`config.mk`:
```
export PLATFORM = ihp-sg13g2
export DESIGN_NAME = inst_loader_flat
export DESIGN_NICKNAME = d
export VERILOG_FILES = /design/src/rtl/loader_pkg.sv /design/src/rtl/inst_loader_if.sv /design/src/rtl/inst_loader.sv /design/src/flat_wrapper.sv
export SDC_FILE = /design/constraint.sdc
export NUM_CORES = 1
export LEC_CHECK = 0
export BUFFER_PORTS_ARGS = -buffer_cell sg13g2_buf_4
export CORE_MARGIN = 20
export CORE_UTILIZATION = 46
export CTS_CLUSTER_DIAMETER = 100
export CTS_CLUSTER_SIZE = 4
export DETAILED_ROUTE_END_ITERATION = 10
export PLACE_DENSITY_LB_ADDON = 0.2
export SETUP_SLACK_MARGIN = 0.1
export SYNTH_ARGS = -nofsm -noshare
export SYNTH_HDL_FRONTEND = slang
export SYNTH_SLANG_ARGS = --single-unit
```
`constraint.sdc`:
```
create_clock -name clk -period 2.9 [get_ports clk]
set_clock_uncertainty 0.05 [all_clocks]
set_input_delay 0.29 -clock clk [delete_from_list [all_inputs] [get_ports clk]]
set_output_delay 0.29 -clock clk [all_outputs]
set_load 0.05 [all_outputs]
```
`src/rtl/loader_pkg.sv`:
```
// Shared loader definitions: FSM states, length-field size and the WORD/PCL
// defaults that must agree with the instruction memory.
package loader_pkg;

  localparam int LOADER_WORD = 8;
  localparam int LOADER_PCL  = 32;
  localparam int LEN_BYTES   = 4;

  typedef enum logic [2:0] {
    IDLE,
    LEN,
    DATA,
    CHK,
    DONE
  } state_t;

endpackage

```
`src/rtl/inst_loader_if.sv`:
```
// Byte stream input plus instruction-memory write port of the program loader.
// The slave modport is the loader's view; master is the host/memory side.
interface inst_loader_if
  import loader_pkg::*;
#(
  parameter int WORD = LOADER_WORD,
  parameter int PCL  = LOADER_PCL
);

  logic [WORD-1:0] in_data;
  logic            in_valid;
  logic            in_ready;
  logic            mem_we;
  logic [PCL-1:0]  mem_addr;
  logic [WORD-1:0] mem_wdata;

  modport master (
    output in_data, in_valid,
    input  in_ready, mem_we, mem_addr, mem_wdata
  );

  modport slave (
    input  in_data, in_valid,
    output in_ready, mem_we, mem_addr, mem_wdata
  );

endinterface

```
`src/rtl/inst_loader.sv`:
```
// Program loader: start + base address, 4-byte big-endian length, then payload bytes
// written one per memory location. Define LOADER_CHECKSUM_EN to require a trailing XOR byte.
module inst_loader
  import loader_pkg::*;
#(
  parameter int WORD = LOADER_WORD,
  parameter int PCL  = LOADER_PCL
) (
  input  logic           clk,
  input  logic           rst,
  input  logic           start,
  input  logic [PCL-1:0] base_addr,
  input  logic           abort,
  inst_loader_if.slave   bus,
  output logic           busy,
  output logic           done,
  output logic           err
);

  localparam int               CNT_W    = $clog2(LEN_BYTES);
  localparam logic [CNT_W-1:0] LEN_LAST = CNT_W'(LEN_BYTES - 1);
`ifdef LOADER_CHECKSUM_EN
  localparam state_t TAIL = CHK;
`else
  localparam state_t TAIL = DONE;
`endif

  state_t           state;
  logic [PCL-1:0]   base_q;
  logic [PCL-1:0]   len;
  logic [PCL-1:0]   count;
  logic [CNT_W-1:0] len_cnt;
  logic [PCL-1:0]   len_next;
  logic [PCL-1:0]   count_inc;
  logic             accept;
`ifdef LOADER_CHECKSUM_EN
  logic [WORD-1:0]  chk_acc;
`endif

  assign accept    = bus.in_valid && bus.in_ready;
  assign len_next  = {len[PCL-WORD-1:0], bus.in_data};
  assign count_inc = count + PCL'(1);

  // Outputs are registered next to the state; abort always wins over the
  // same-cycle transition, but a byte accepted in that cycle is still written.
  always_ff @(posedge clk or posedge rst) begin
    if (rst) begin
      state         <= IDLE;
      bus.in_ready  <= 1'b0;
      bus.mem_we    <= 1'b0;
      bus.mem_addr  <= '0;
      bus.mem_wdata <= '0;
      busy          <= 1'b0;
      done          <= 1'b0;
      err           <= 1'b0;
      base_q        <= '0;
      len           <= '0;
      count         <= '0;
      len_cnt       <= '0;
`ifdef LOADER_CHECKSUM_EN
      chk_acc       <= '0;
`endif
    end else begin
      bus.mem_we <= 1'b0;
      done       <= 1'b0;
      case (state)
        IDLE: begin
          if (start) begin
            state        <= LEN;
            bus.in_ready <= 1'b1;
            busy         <= 1'b1;
            err          <= 1'b0;
            base_q       <= base_addr;
            len          <= '0;
            count        <= '0;
            len_cnt      <= '0;
`ifdef LOADER_CHECKSUM_EN
            chk_acc      <= '0;
`endif
          end
        end
        LEN: begin
          if (accept) begin
            len     <= len_next;
            len_cnt <= len_cnt + 1'b1;
          end
          if (abort) begin
            state        <= IDLE;
            bus.in_ready <= 1'b0;
            busy         <= 1'b0;
            err          <= 1'b1;
          end else if (accept && len_cnt == LEN_LAST) begin
            if (len_next == '0) begin
              state        <= TAIL;
              bus.in_ready <= (TAIL == CHK);
              done         <= (TAIL == DONE);
            end else begin
              state <= DATA;
            end
          end
        end
        DATA: begin
          if (accept) begin
            bus.mem_we    <= 1'b1;
            bus.mem_addr  <= base_q + count;
            bus.mem_wdata <= bus.in_data;
            count         <= count_inc;
`ifdef LOADER_CHECKSUM_EN
            chk_acc       <= chk_acc ^ bus.in_data;
`endif
          end
          if (abort) begin
            state        <= IDLE;
            bus.in_ready <= 1'b0;
            busy         <= 1'b0;
            err          <= 1'b1;
          end else if (accept && count_inc == len) begin
            state        <= TAIL;
            bus.in_ready <= (TAIL == CHK);
            done         <= (TAIL == DONE);
          end
        end
`ifdef LOADER_CHECKSUM_EN
        CHK: begin
          if (abort) begin
            state        <= IDLE;
            bus.in_ready <= 1'b0;
            busy         <= 1'b0;
            err          <= 1'b1;
          end else if (accept) begin
            state        <= DONE;
            bus.in_ready <= 1'b0;
            if (bus.in_data == chk_acc) begin
              done <= 1'b1;
            end else begin
              err <= 1'b1;
            end
          end
        end
`endif
        DONE: begin
          state <= IDLE;
          busy  <= 1'b0;
        end
        default: begin
          state        <= IDLE;
          bus.in_ready <= 1'b0;
          busy         <= 1'b0;
        end
      endcase
    end
  end

endmodule

```
`src/flat_wrapper.sv`:
```
// flat-port wrapper written by rule: the top's interface ports become plain ports
module inst_loader_flat import loader_pkg::*;
#(
  parameter int WORD = LOADER_WORD,
  parameter int PCL  = LOADER_PCL
)
  (clk, rst, start, base_addr, abort, busy, done, err, bus_in_data, bus_in_valid, bus_in_ready, bus_mem_we, bus_mem_addr, bus_mem_wdata);
  inst_loader_if #(.WORD(WORD), .PCL(PCL)) bus_i ();
  input  logic clk;
  input  logic rst;
  input  logic start;
  input  logic [PCL-1:0] base_addr;
  input  logic abort;
  output logic busy;
  output logic done;
  output logic err;
  input wire logic [$bits(bus_i.in_data)-1:0] bus_in_data;
  input wire logic [$bits(bus_i.in_valid)-1:0] bus_in_valid;
  output wire logic [$bits(bus_i.in_ready)-1:0] bus_in_ready;
  output wire logic [$bits(bus_i.mem_we)-1:0] bus_mem_we;
  output wire logic [$bits(bus_i.mem_addr)-1:0] bus_mem_addr;
  output wire logic [$bits(bus_i.mem_wdata)-1:0] bus_mem_wdata;
  assign bus_i.in_data = bus_in_data;
  assign bus_i.in_valid = bus_in_valid;
  assign bus_in_ready = bus_i.in_ready;
  assign bus_mem_we = bus_i.mem_we;
  assign bus_mem_addr = bus_i.mem_addr;
  assign bus_mem_wdata = bus_i.mem_wdata;
  inst_loader #(.WORD(WORD), .PCL(PCL)) u_core (.clk(clk), .rst(rst), .start(start), .base_addr(base_addr), .abort(abort), .bus(bus_i), .busy(busy), .done(done), .err(err));
endmodule
```
==> Word-level counts from Yosys, hierarchy flattened <==
Index checks and enable logic that the tools add are counted.
{ "op_classes": {"addsub": 3, "mul": 0, "div": 0, "n_lt_le_gt_ge": 0, "n_eq_ne": 12, "shift": 0, "n_mux": 35, "bitwise": 1, "reduce_logical": 17} }
{ "op_table": {"columns": ["op", "n"], "rows": [
  ["one-hot mux 32 bit (2 select lines)", 2],
  ["2-to-1 mux 32 bit", 3],
  ["adder 32 x 1 -> 32 bit, second input constant", 1],
  ["adder 32 bit", 1],
  ["equality test 32 bit", 1],
  ["logical NOT 32 bit", 1],
  ["2-to-1 mux 3 bit", 6],
  ["2-to-1 mux 1 bit", 16],
  ["AND reduction 3 bit", 4],
  ["inequality test 3 x 2 -> 1 bit, second input constant", 3],
  ["one-hot mux 3 bit (3 select lines)", 1],
  ["inequality test 2 x 1 -> 1 bit, second input constant", 3],
  ["one-hot mux 1 bit (2 select lines)", 3],
  ["AND reduction 2 bit", 3],
  ["nonzero test 2 bit", 3],
  ["AND reduction 5 bit", 1],
  ["2-to-1 mux 2 bit", 2],
  ["one-hot mux 1 bit (4 select lines)", 1],
  ["one-hot mux 2 bit (2 select lines)", 1],
  ["equality test 3 x 1 -> 1 bit, second input constant", 1],
  ["equality test 3 x 2 -> 1 bit, second input constant", 1],
  ["equality test 3 bit, second input constant", 1],
  ["logical AND 1 bit", 3],
  ["logical NOT 3 bit", 1],
  ["other kinds (5)", 5]
]} }
{ "word_totals": {"regBits": 146, "latch_bits": 0, "ram_bits": 0, "mem_bits_ro": 0, "input_bits": 45, "out_inout_bits": 45, "wordCells": 80, "mem_count": 0} }

==> Longest topological paths before layout <==
Gate-level depths: netlist of the first run.
{ "depth": {"ltp_word": 6, "ltp_mapped": 16, "mapped_depth_nobuf": 11} }

==> Worst setup path after synthesis of the first run <==
OpenSTA, ideal clock, no wires.
{ "synth_timing": {"kind": "reg2reg", "startpoint": "reg u_core.count[3]", "endpoint": "reg u_core.done", "setup_ns": 0.117, "t_arrival_ns": 2.038, "required_time_ns": 2.733, "slack_ns": 0.695, "stages_incl_launch_ff": 16, "n_path_buf": 4, "synth_period_minus_slack_ns": 2.205, "path_cell_list": "dfrbpq_1 buf_8 and4_1 buf_2 and4_1 buf_1 nand4_1 buf_1 nor3_1 nand2_1 xnor2_1 nand3_1 nor4_1 nand4_1 nor4_2 a21o_1"} }
{ "synth_via": {"elab_chain_cells": 6} }
{ "synth_lines": {"columns": ["element", "line_no", "rtl"], "rows": [
  ["start, declared", "inst_loader.sv:31", "logic [PCL-1:0] count;"],
  ["start signal, assigned", "inst_loader.sv:107", "count <= count_inc;"],
  ["adder 32 x 1 -> 32 bit", "inst_loader.sv:42", "assign count_inc = count + PCL'(1);"],
  ["equality test 32 bit", "inst_loader.sv:117", "end else if (accept && count_inc == len) begin"],
  ["logical AND 1 bit", "inst_loader.sv:117", null],
  ["2-to-1 mux 1 bit", "inst_loader.sv:117", null],
  ["2-to-1 mux 1 bit", "inst_loader.sv:112", "if (abort) begin"],
  ["one-hot mux 1 bit (2 select lines)", "inst_loader.sv:66", "case (state)"],
  ["end signal, assigned", "inst_loader.sv:96", "done <= (TAIL == DONE);"],
  ["end signal, assigned", "inst_loader.sv:120", "done <= (TAIL == DONE);"],
  ["end, declared", "inst_loader.sv:16", "output logic done,"]
]} }
Every way passes these cells.
A chain may end at the register's enable or synchronous reset.

==> Worst setup path in the final report of the first run <==
{ "layout_timing": {"startpoint": "reg u_core.count[1]", "endpoint": "reg u_core.bus.mem_addr[24] (netlist name)"} }
{ "layout_via": {"elab_chain_cells": 1} }
{ "layout_lines": {"columns": ["element", "line_no", "rtl"], "rows": [
  ["adder 32 bit", "inst_loader.sv:105", "bus.mem_addr <= base_q + count;"]
]} }
Every way passes these cells.

==> flow_metrics.py, run 1 <==
metrics = {
    "placement": {
        "dp_hpwl_mm": 22.9,
        "gp_congestion": 0.503,
        "port_buffers": 89,
    },
    "logic_synthesis": {
        "synth_mux_area_frac": 0.0514,
        "synth-seq-cells": 146,
        "ys.warnings.count": 1,
        "yosys.area.top_type_share": 0.451,
        "avgSynthCellArea_sq_um": 15.4,
        "synth.cell_area_sq_mm": 0.0159,
        "synth_compound_area_frac": 0.160,
        "synth-simple-area-share": 0.177,
        "ys.flop_type": "dfrbpq_1",
        "yosys.area.top_type": "dfrbpq_1",
        "syn_inst": 1030,
        "syn-num-nets": 1075,
        "seq_area_frac_synth": 0.451,
        "synth_cell_types": 31,
        "netlist_top_cells_area": "dfrbpq_1 (45%), o21ai_1 (7.7%), xnor2_1 (6.9%)",
        "synth_comb_area_leader": "simple AND/OR/NAND/NOR gates",
        "synth-xor-area-share": 0.0896,
    },
    "route": {
        "via_per_inst": 6.23,
        "drtIter0Drc": 303,
        "postRouteWirelength_mm": 29.4,
        "wire_per_inst_um": 25.0,
        "drc": 0,
        "drt-metal2-wl_mm": 14.9,
        "ant_nets": 0,
        "routed-wl-metal3_mm": 14.0,
        "dr.pass1.iters": 4,
        "vias": 7338,
        "dr_wl_metal4_um": 569,
    },
    "global_routing": {
        "grt-ovfl-total": 0,
        "grt_max_degree": 17,
        "first_global_vias": 7564,
        "antenna_found_initial": 0,
        "grt_pass1_wl_mm": 47.3,
        "grt_usage": 0.0777,
    },
    "sta": {
        "slew_headroom": 0.845,
        "timing.hold.ws_ns": 0.0576,
        "worst_slew_pin_slew_ns": 0.390,
        "max_freq_ghz": 0.395,
        "rsz0062_at_grt": "no",
        "setup-tns-final_ns": 0,
        "min_period_ns": 2.53,
        "slew_viol_final": 0,
        "finalCritPeriodShare": 0.873,
        "drv_fanout": 1,
        "final_hold_viol_count": 0,
        "finalSetupViolations": 0,
    },
    "flow_run": {
        "cap_violations": 0,
    },
    "outcome": {
        "violations": "max-fanout violations",
        "status": "finished with violations",
    },
    "pwr": {
        "p_switching_mw": 2.20,
        "pwr-share-clk": 0.286,
        "ir_worst_vdd_uv": 5490,
        "power.density_mw_per_mm2": 441,
        "comb_power_share": 0.240,
        "intPower_mw": 6.02,
        "seq_power_share": 0.474,
        "swShare": 0.267,
        "power_leakage_nw": 1050,
    },
    "hold_path": {
        "min_to": "u_core.busy",
        "hp-start": "start",
        "hold_depth": 3,
        "hp-class": "input pin to flop",
    },
    "worst_setup_path": {
        "crit_arrival_ns": 2.73,
        "crit_required_ns": 3.10,
        "end_kind": "flop",
        "crit_chain": "buf_1, nor2_1, o21ai_1, a221oi_1, a21o_1, a21o_1, nand4_1, a221oi_1, o21ai_1, a22oi_1, or3_1, nand3_1",
        "slowest_delay_ns": 0.40,
        "worstRegToRegCells": 12,
        "r2r-start": "u_core.count[1]",
        "slowest_stage": "a221oi_1",
        "critical_path_class": "flop to flop",
        "setup.worst_path.start_class": "flop",
        "r2r_end": "u_core.bus.mem_addr[24]",
        "r2r_setup_slack_ns": 0.37,
        "critical_path_peak_fanout": 6,
    },
    "cells_and_area": {
        "antennaDiodeCount": 0,
        "fin_util": 0.555,
        "final_nets": 1210,
        "area.growth.synth_to_final_pct": 17.5,
        "drive_gt1_frac": 0.122,
    },
    "clock_tree": {
        "cts.sinks": 146,
        "clk_pin_slew_worst_paths_ns": 0.03,
        "cts-buffers-inserted": 49,
        "clockBufferDepth": 3,
        "insertion_delay_ns": 0.37,
        "cts_tree": "built",
        "htree_num_levels": 5,
        "cts_setup_buffers": 0,
        "cts_resized": 0,
        "holdBufCountCts": 0,
        "root_buffer": "buf_8",
    },
    "die": {
        "coreArea_sq_mm": 0.0336,
        "start_util": 0.472,
        "die_w_um": 226,
        "die_h_um": 226,
        "dieArea_sq_mm": 0.0510,
        "rows": 48,
        "taps": 0,
        "top_level_ports": 90,
    },
}
## critical path: cells and delay by family, from the launching register on
kind | cells | cell delay [ns]
and+or+nand+nor | 4 | 0.52
AOI/OAI and AO/OA | 7 | 1.46
DFF | 1 | 0.22
buffers and inverters | 1 | 0.15
## stage by stage
stage / cells / power [mW] / instance area, sq um / setup slack [ns]
final: 1177 / 8.22 / 18700 / 0.368
after global placement: 1114 / 5.88 / 17100 / 0.371
after floorplan: 1030 / 5.28 / 15900 / 0.695
after CTS: 1177 / 8.29 / 18700 / 0.259
after detailed placement: 1114 / 5.91 / 17100 / 0.279
after global routing: 1177 / 8.61 / 18700 / 0.106
## how the worst max path moves through the flow
stage | slack [ns] | start | cells after the start | to
detailed placement | 0.28 | u_core.count[3] | 11 | u_core.done
floorplan | 0.70 | u_core.count[3] | 15 | u_core.done
CTS | 0.26 | u_core.count[3] | 11 | u_core.done
global route | 0.11 | u_core.count[3] | 11 | u_core.done
finish | 0.37 | u_core.count[1] | 12 | u_core.bus.mem_addr[24]
global placement | 0.37 | u_core.count[20] | 13 | u_core.done
## metal layers
| layer | GRT usage | part of all wire |
|---|---|---|
| Metal5 | 0 | 0 |
| Metal3 | 0.134 | 0.47 |
| Metal2 | 0.182 | 0.51 |
| Metal4 | 0 | 0.019 |
## power groups by stage
stage | sequential [mW] | clock, mW | combinational (mW)
after floorplan | 4.11 | 0 | 1.17
after global placement | 3.92 | 0 | 1.96
after detailed placement | 3.93 | 0 | 1.98
after CTS | 3.91 | 2.39 | 1.99
after global routing | 3.97 | 2.49 | 2.15
final | 3.90 | 2.35 | 1.97
## synthesized netlist by cell type (all sizes together) (23+ instances only)
cell,n
nor3,25
a22oi,45
buf,98
nand2,94
inv,66
xnor2,75
nand3,29
and2,23
mux2,45
xor2,23
a21oi,51
dfrbpq,146
nor2,61
o21ai,135
## sequential cells by signal, summed over array words and instances (netlist names)
name and cells:
u_core.base_q 32, u_core.bus.mem_we 1, u_core.done 1, u_core.bus.mem_addr 32, u_core.bus.mem_wdata 8, u_core.len 32, u_core.len_cnt 2, u_core.count 32
u_core.bus.in_ready 1, u_core.busy 1, u_core.state 3, u_core.err 1
## kinds of logic after synthesis
logic type	after synthesis
compound gates	258
xor+xnor	98
buf+inv	164
flops	146
mux	45
simple gates	319
## cell usage in the layout (no fill, tap or decap), types with 12 or more instances in the layout
master    Yosys  layout
a21oi_1      51      51
a221oi_1     16      16
a22oi_1      45      45
and2_1       23      23
buf_1        80      93
buf_16        0      16
buf_4         3      89
buf_8         1      33
dfrbpq_1    146     146
inv_1        66      79
mux2_1       45      45
nand2_1      94      94
nand2b_1     13      13
nand3_1      29      29
nand4_1      18      18
nor2_1       61      60
nor3_1       24      24
nor4_1       12      12
o21ai_1     135     135
or2_1        12      12
xnor2_1      75      75
xor2_1       23      23
## layout make-up
type                    count  area (sq um)
inverters                  66           361
fillers                  1879         15000
repair buffers            182          1970
clock buffers              49          1500
multi-input cells         720          7600
flip-flops and latches    146          7150
clock inverters            14          76.2
No activity file was read; power rests on OpenSTA's default activity.
==> run 2: changes to the inputs <==
--- a/config.mk
+++ b/config.mk
@@ -6,8 +6,10 @@
 export NUM_CORES = 1
 export LEC_CHECK = 0
 export BUFFER_PORTS_ARGS = -buffer_cell sg13g2_buf_4
+export CELL_PAD_IN_SITES_DETAIL_PLACEMENT = 2
+export CELL_PAD_IN_SITES_GLOBAL_PLACEMENT = 2
 export CORE_MARGIN = 20
-export CORE_UTILIZATION = 46
+export CORE_UTILIZATION = 36
 export CTS_CLUSTER_DIAMETER = 100
 export CTS_CLUSTER_SIZE = 4
 export DETAILED_ROUTE_END_ITERATION = 10
==> flow_metrics.py, run 2 (synthesis results as in run 1) <==
metrics = {
    "outcome": {
        "violations": "max-fanout violations",
        "status": "finished with violations",
    },
    "cells_and_area": {
        "fill_cells": 2786,
        "antennaDiodeCount": 0,
        "final_cells": 1192,
        "final_nets": 1225,
        "final_cell_mix": "dfrbpq_1 (146), o21ai_1 (135), buf_1 (105), nand2_1 (94), buf_4 (91)",
        "fin_util": 0.439,
        "register_area_sq_mm": 0.00715,
        "drive_gt1_frac": 0.123,
        "area.growth.synth_to_final_pct": 18.3,
        "multi_input_area_sq_mm": 0.00760,
        "layout_commonest_cell": "dfrbpq_1",
        "final_cell_area_sq_mm": 0.0188,
    },
    "route": {
        "postRouteWirelength_mm": 35.7,
        "dr.pass1.iters": 4,
        "drc": 0,
        "drtIter0Drc": 295,
        "via_per_inst": 6.31,
        "wire_per_inst_um": 29.9,
        "ant_nets": 0,
        "vias": 7518,
    },
    "pwr": {
        "power.density_mw_per_mm2": 443,
        "ir_worst_vdd_uv": 7200,
        "power_leakage_nw": 1590,
        "power.total_mw": 8.33,
    },
    "placement": {
        "port_buffers": 89,
        "pre_cts_slack_ns": 0.162,
        "dp_hpwl_mm": 27.4,
        "gp_congestion": 0.494,
        "place_area_sq_mm": 0.0171,
        "dp.cells": 1124,
    },
    "die": {
        "taps": 0,
        "die_h_um": 250,
        "rows": 54,
        "dieArea_sq_mm": 0.0625,
        "coreArea_sq_mm": 0.0428,
        "start_util": 0.371,
        "top_level_ports": 90,
        "die_w_um": 250,
    },
    "global_routing": {
        "grt-ovfl-total": 0,
        "grt_pass1_wl_mm": 56.8,
        "first_global_vias": 8413,
        "grt_usage": 0.0765,
        "antenna_found_initial": 0,
        "grt_max_degree": 17,
    },
    "worst_setup_path": {
        "crit_required_ns": 3.09,
        "slowest_delay_ns": 0.36,
        "slowest_stage": "nand4_1",
        "crit_chain": "and4_1, and4_1, nand4_1, nor3_1, buf_1, xnor2_1, nand4_1, a221oi_1, nand4_1, buf_4, nor4_2, a21o_1",
        "path_delay_family": "simple AND/OR/NAND/NOR gates",
        "critical_path_class": "flop to flop",
        "setup.worst_path.start_class": "flop",
        "cp_common_cell": "nand4_1",
        "crit_arrival_ns": 2.87,
        "end_kind": "flop",
        "crit_buf_inv": 2,
        "critical_path_peak_fanout": 7,
    },
    "clock_tree": {
        "clk_pin_slew_worst_paths_ns": 0.03,
        "insertion_delay_ns": 0.37,
        "htree_num_levels": 5,
        "root_buffer": "buf_8",
        "cts_tree": "built",
        "cts-buffers-inserted": 49,
        "holdBufCountCts": 0,
        "cts.sinks": 146,
        "clockBufferDepth": 3,
    },
    "sta": {
        "setup_ws_ns": 0.228,
        "slew_viol_final": 0,
        "finalCritPeriodShare": 0.921,
        "finalSetupViolations": 0,
        "worst_slew_pin_slew_ns": 0.373,
        "drv_fanout": 1,
        "setup-tns-final_ns": 0,
        "final_hold_viol_count": 0,
        "min_period_ns": 2.67,
        "max_freq_ghz": 0.374,
        "timing.hold.ws_ns": 0.0558,
        "slew_headroom": 0.851,
    },
    "hold_path": {
        "hp-class": "input pin to flop",
    },
    "flow_run": {
        "cap_violations": 0,
    },
}
run 2: cell types whose count changed in the layout (fill, tap and decap cells not counted):
cell,previous run,this run
buf_1,93,105
buf_4,89,91
buf_2,0,1
run 2: worst reg2reg max path, stage delays in order (launching register included):
cell	delay, ns
dfrbpq_1	0.25
and4_1	0.27
and4_1	0.27
nand4_1	0.36
nor3_1	0.21
buf_1	0.15
xnor2_1	0.11
nand4_1	0.14
a221oi_1	0.16
nand4_1	0.18
buf_4	0.13
nor4_2	0.14
a21o_1	0.13
run 2: metal layers:
| metal | GRT usage | vias to the layer above | routed length [um] |
|---|---|---|---|
| Metal1 | - | 3956 | - |
| Metal3 | 0.125 | 49 | 16100 |
| Metal5 | 0 | - | 0 |
| Metal2 | 0.187 | 3513 | 19300 |
| Metal4 | 0 | 0 | 223 |
run 2: area by class of cell:
class	instances	area share
Multi-Input combinational cell	720	0.404
Sequential cell	146	0.381
Timing Repair Buffer	197	0.111
Clock buffer	49	0.0801
Inverter	66	0.0192
Clock inverter	14	0.00406
run 2: report_power, final:
group          total (mW)  internal (mW)  switching (mW)
combinational        2.01          0.869            1.14
sequential           3.92           3.51           0.414
clock                2.39           1.65           0.739
total                8.33           6.03            2.30
run 2: path summary, 6_finish.rpt:
kind                       depth (start not counted)  slack [ns]                 endpoint               startpoint
setup / recovery                                  12        0.23          u_core.state[2]          u_core.count[3]
hold / removal                                     3        0.06              u_core.busy                    start
setup reg to reg                                  12        0.23          u_core.state[2]          u_core.count[3]
hold reg to reg                                    2        0.23  u_core.bus.mem_addr[15]  u_core.bus.mem_addr[15]
max in group asynchronous                          5        1.84          u_core.count[8]                      rst
min in group asynchronous                          2        0.20  u_core.bus.mem_addr[30]                      rst
run 2: timing repair:
item | in CTS | in global routing
gates resized for setup | 1 | 0
setup buffers | 0 | 5
pin swaps | 0 | 3
endpoints found under the setup margin | 1 | 7
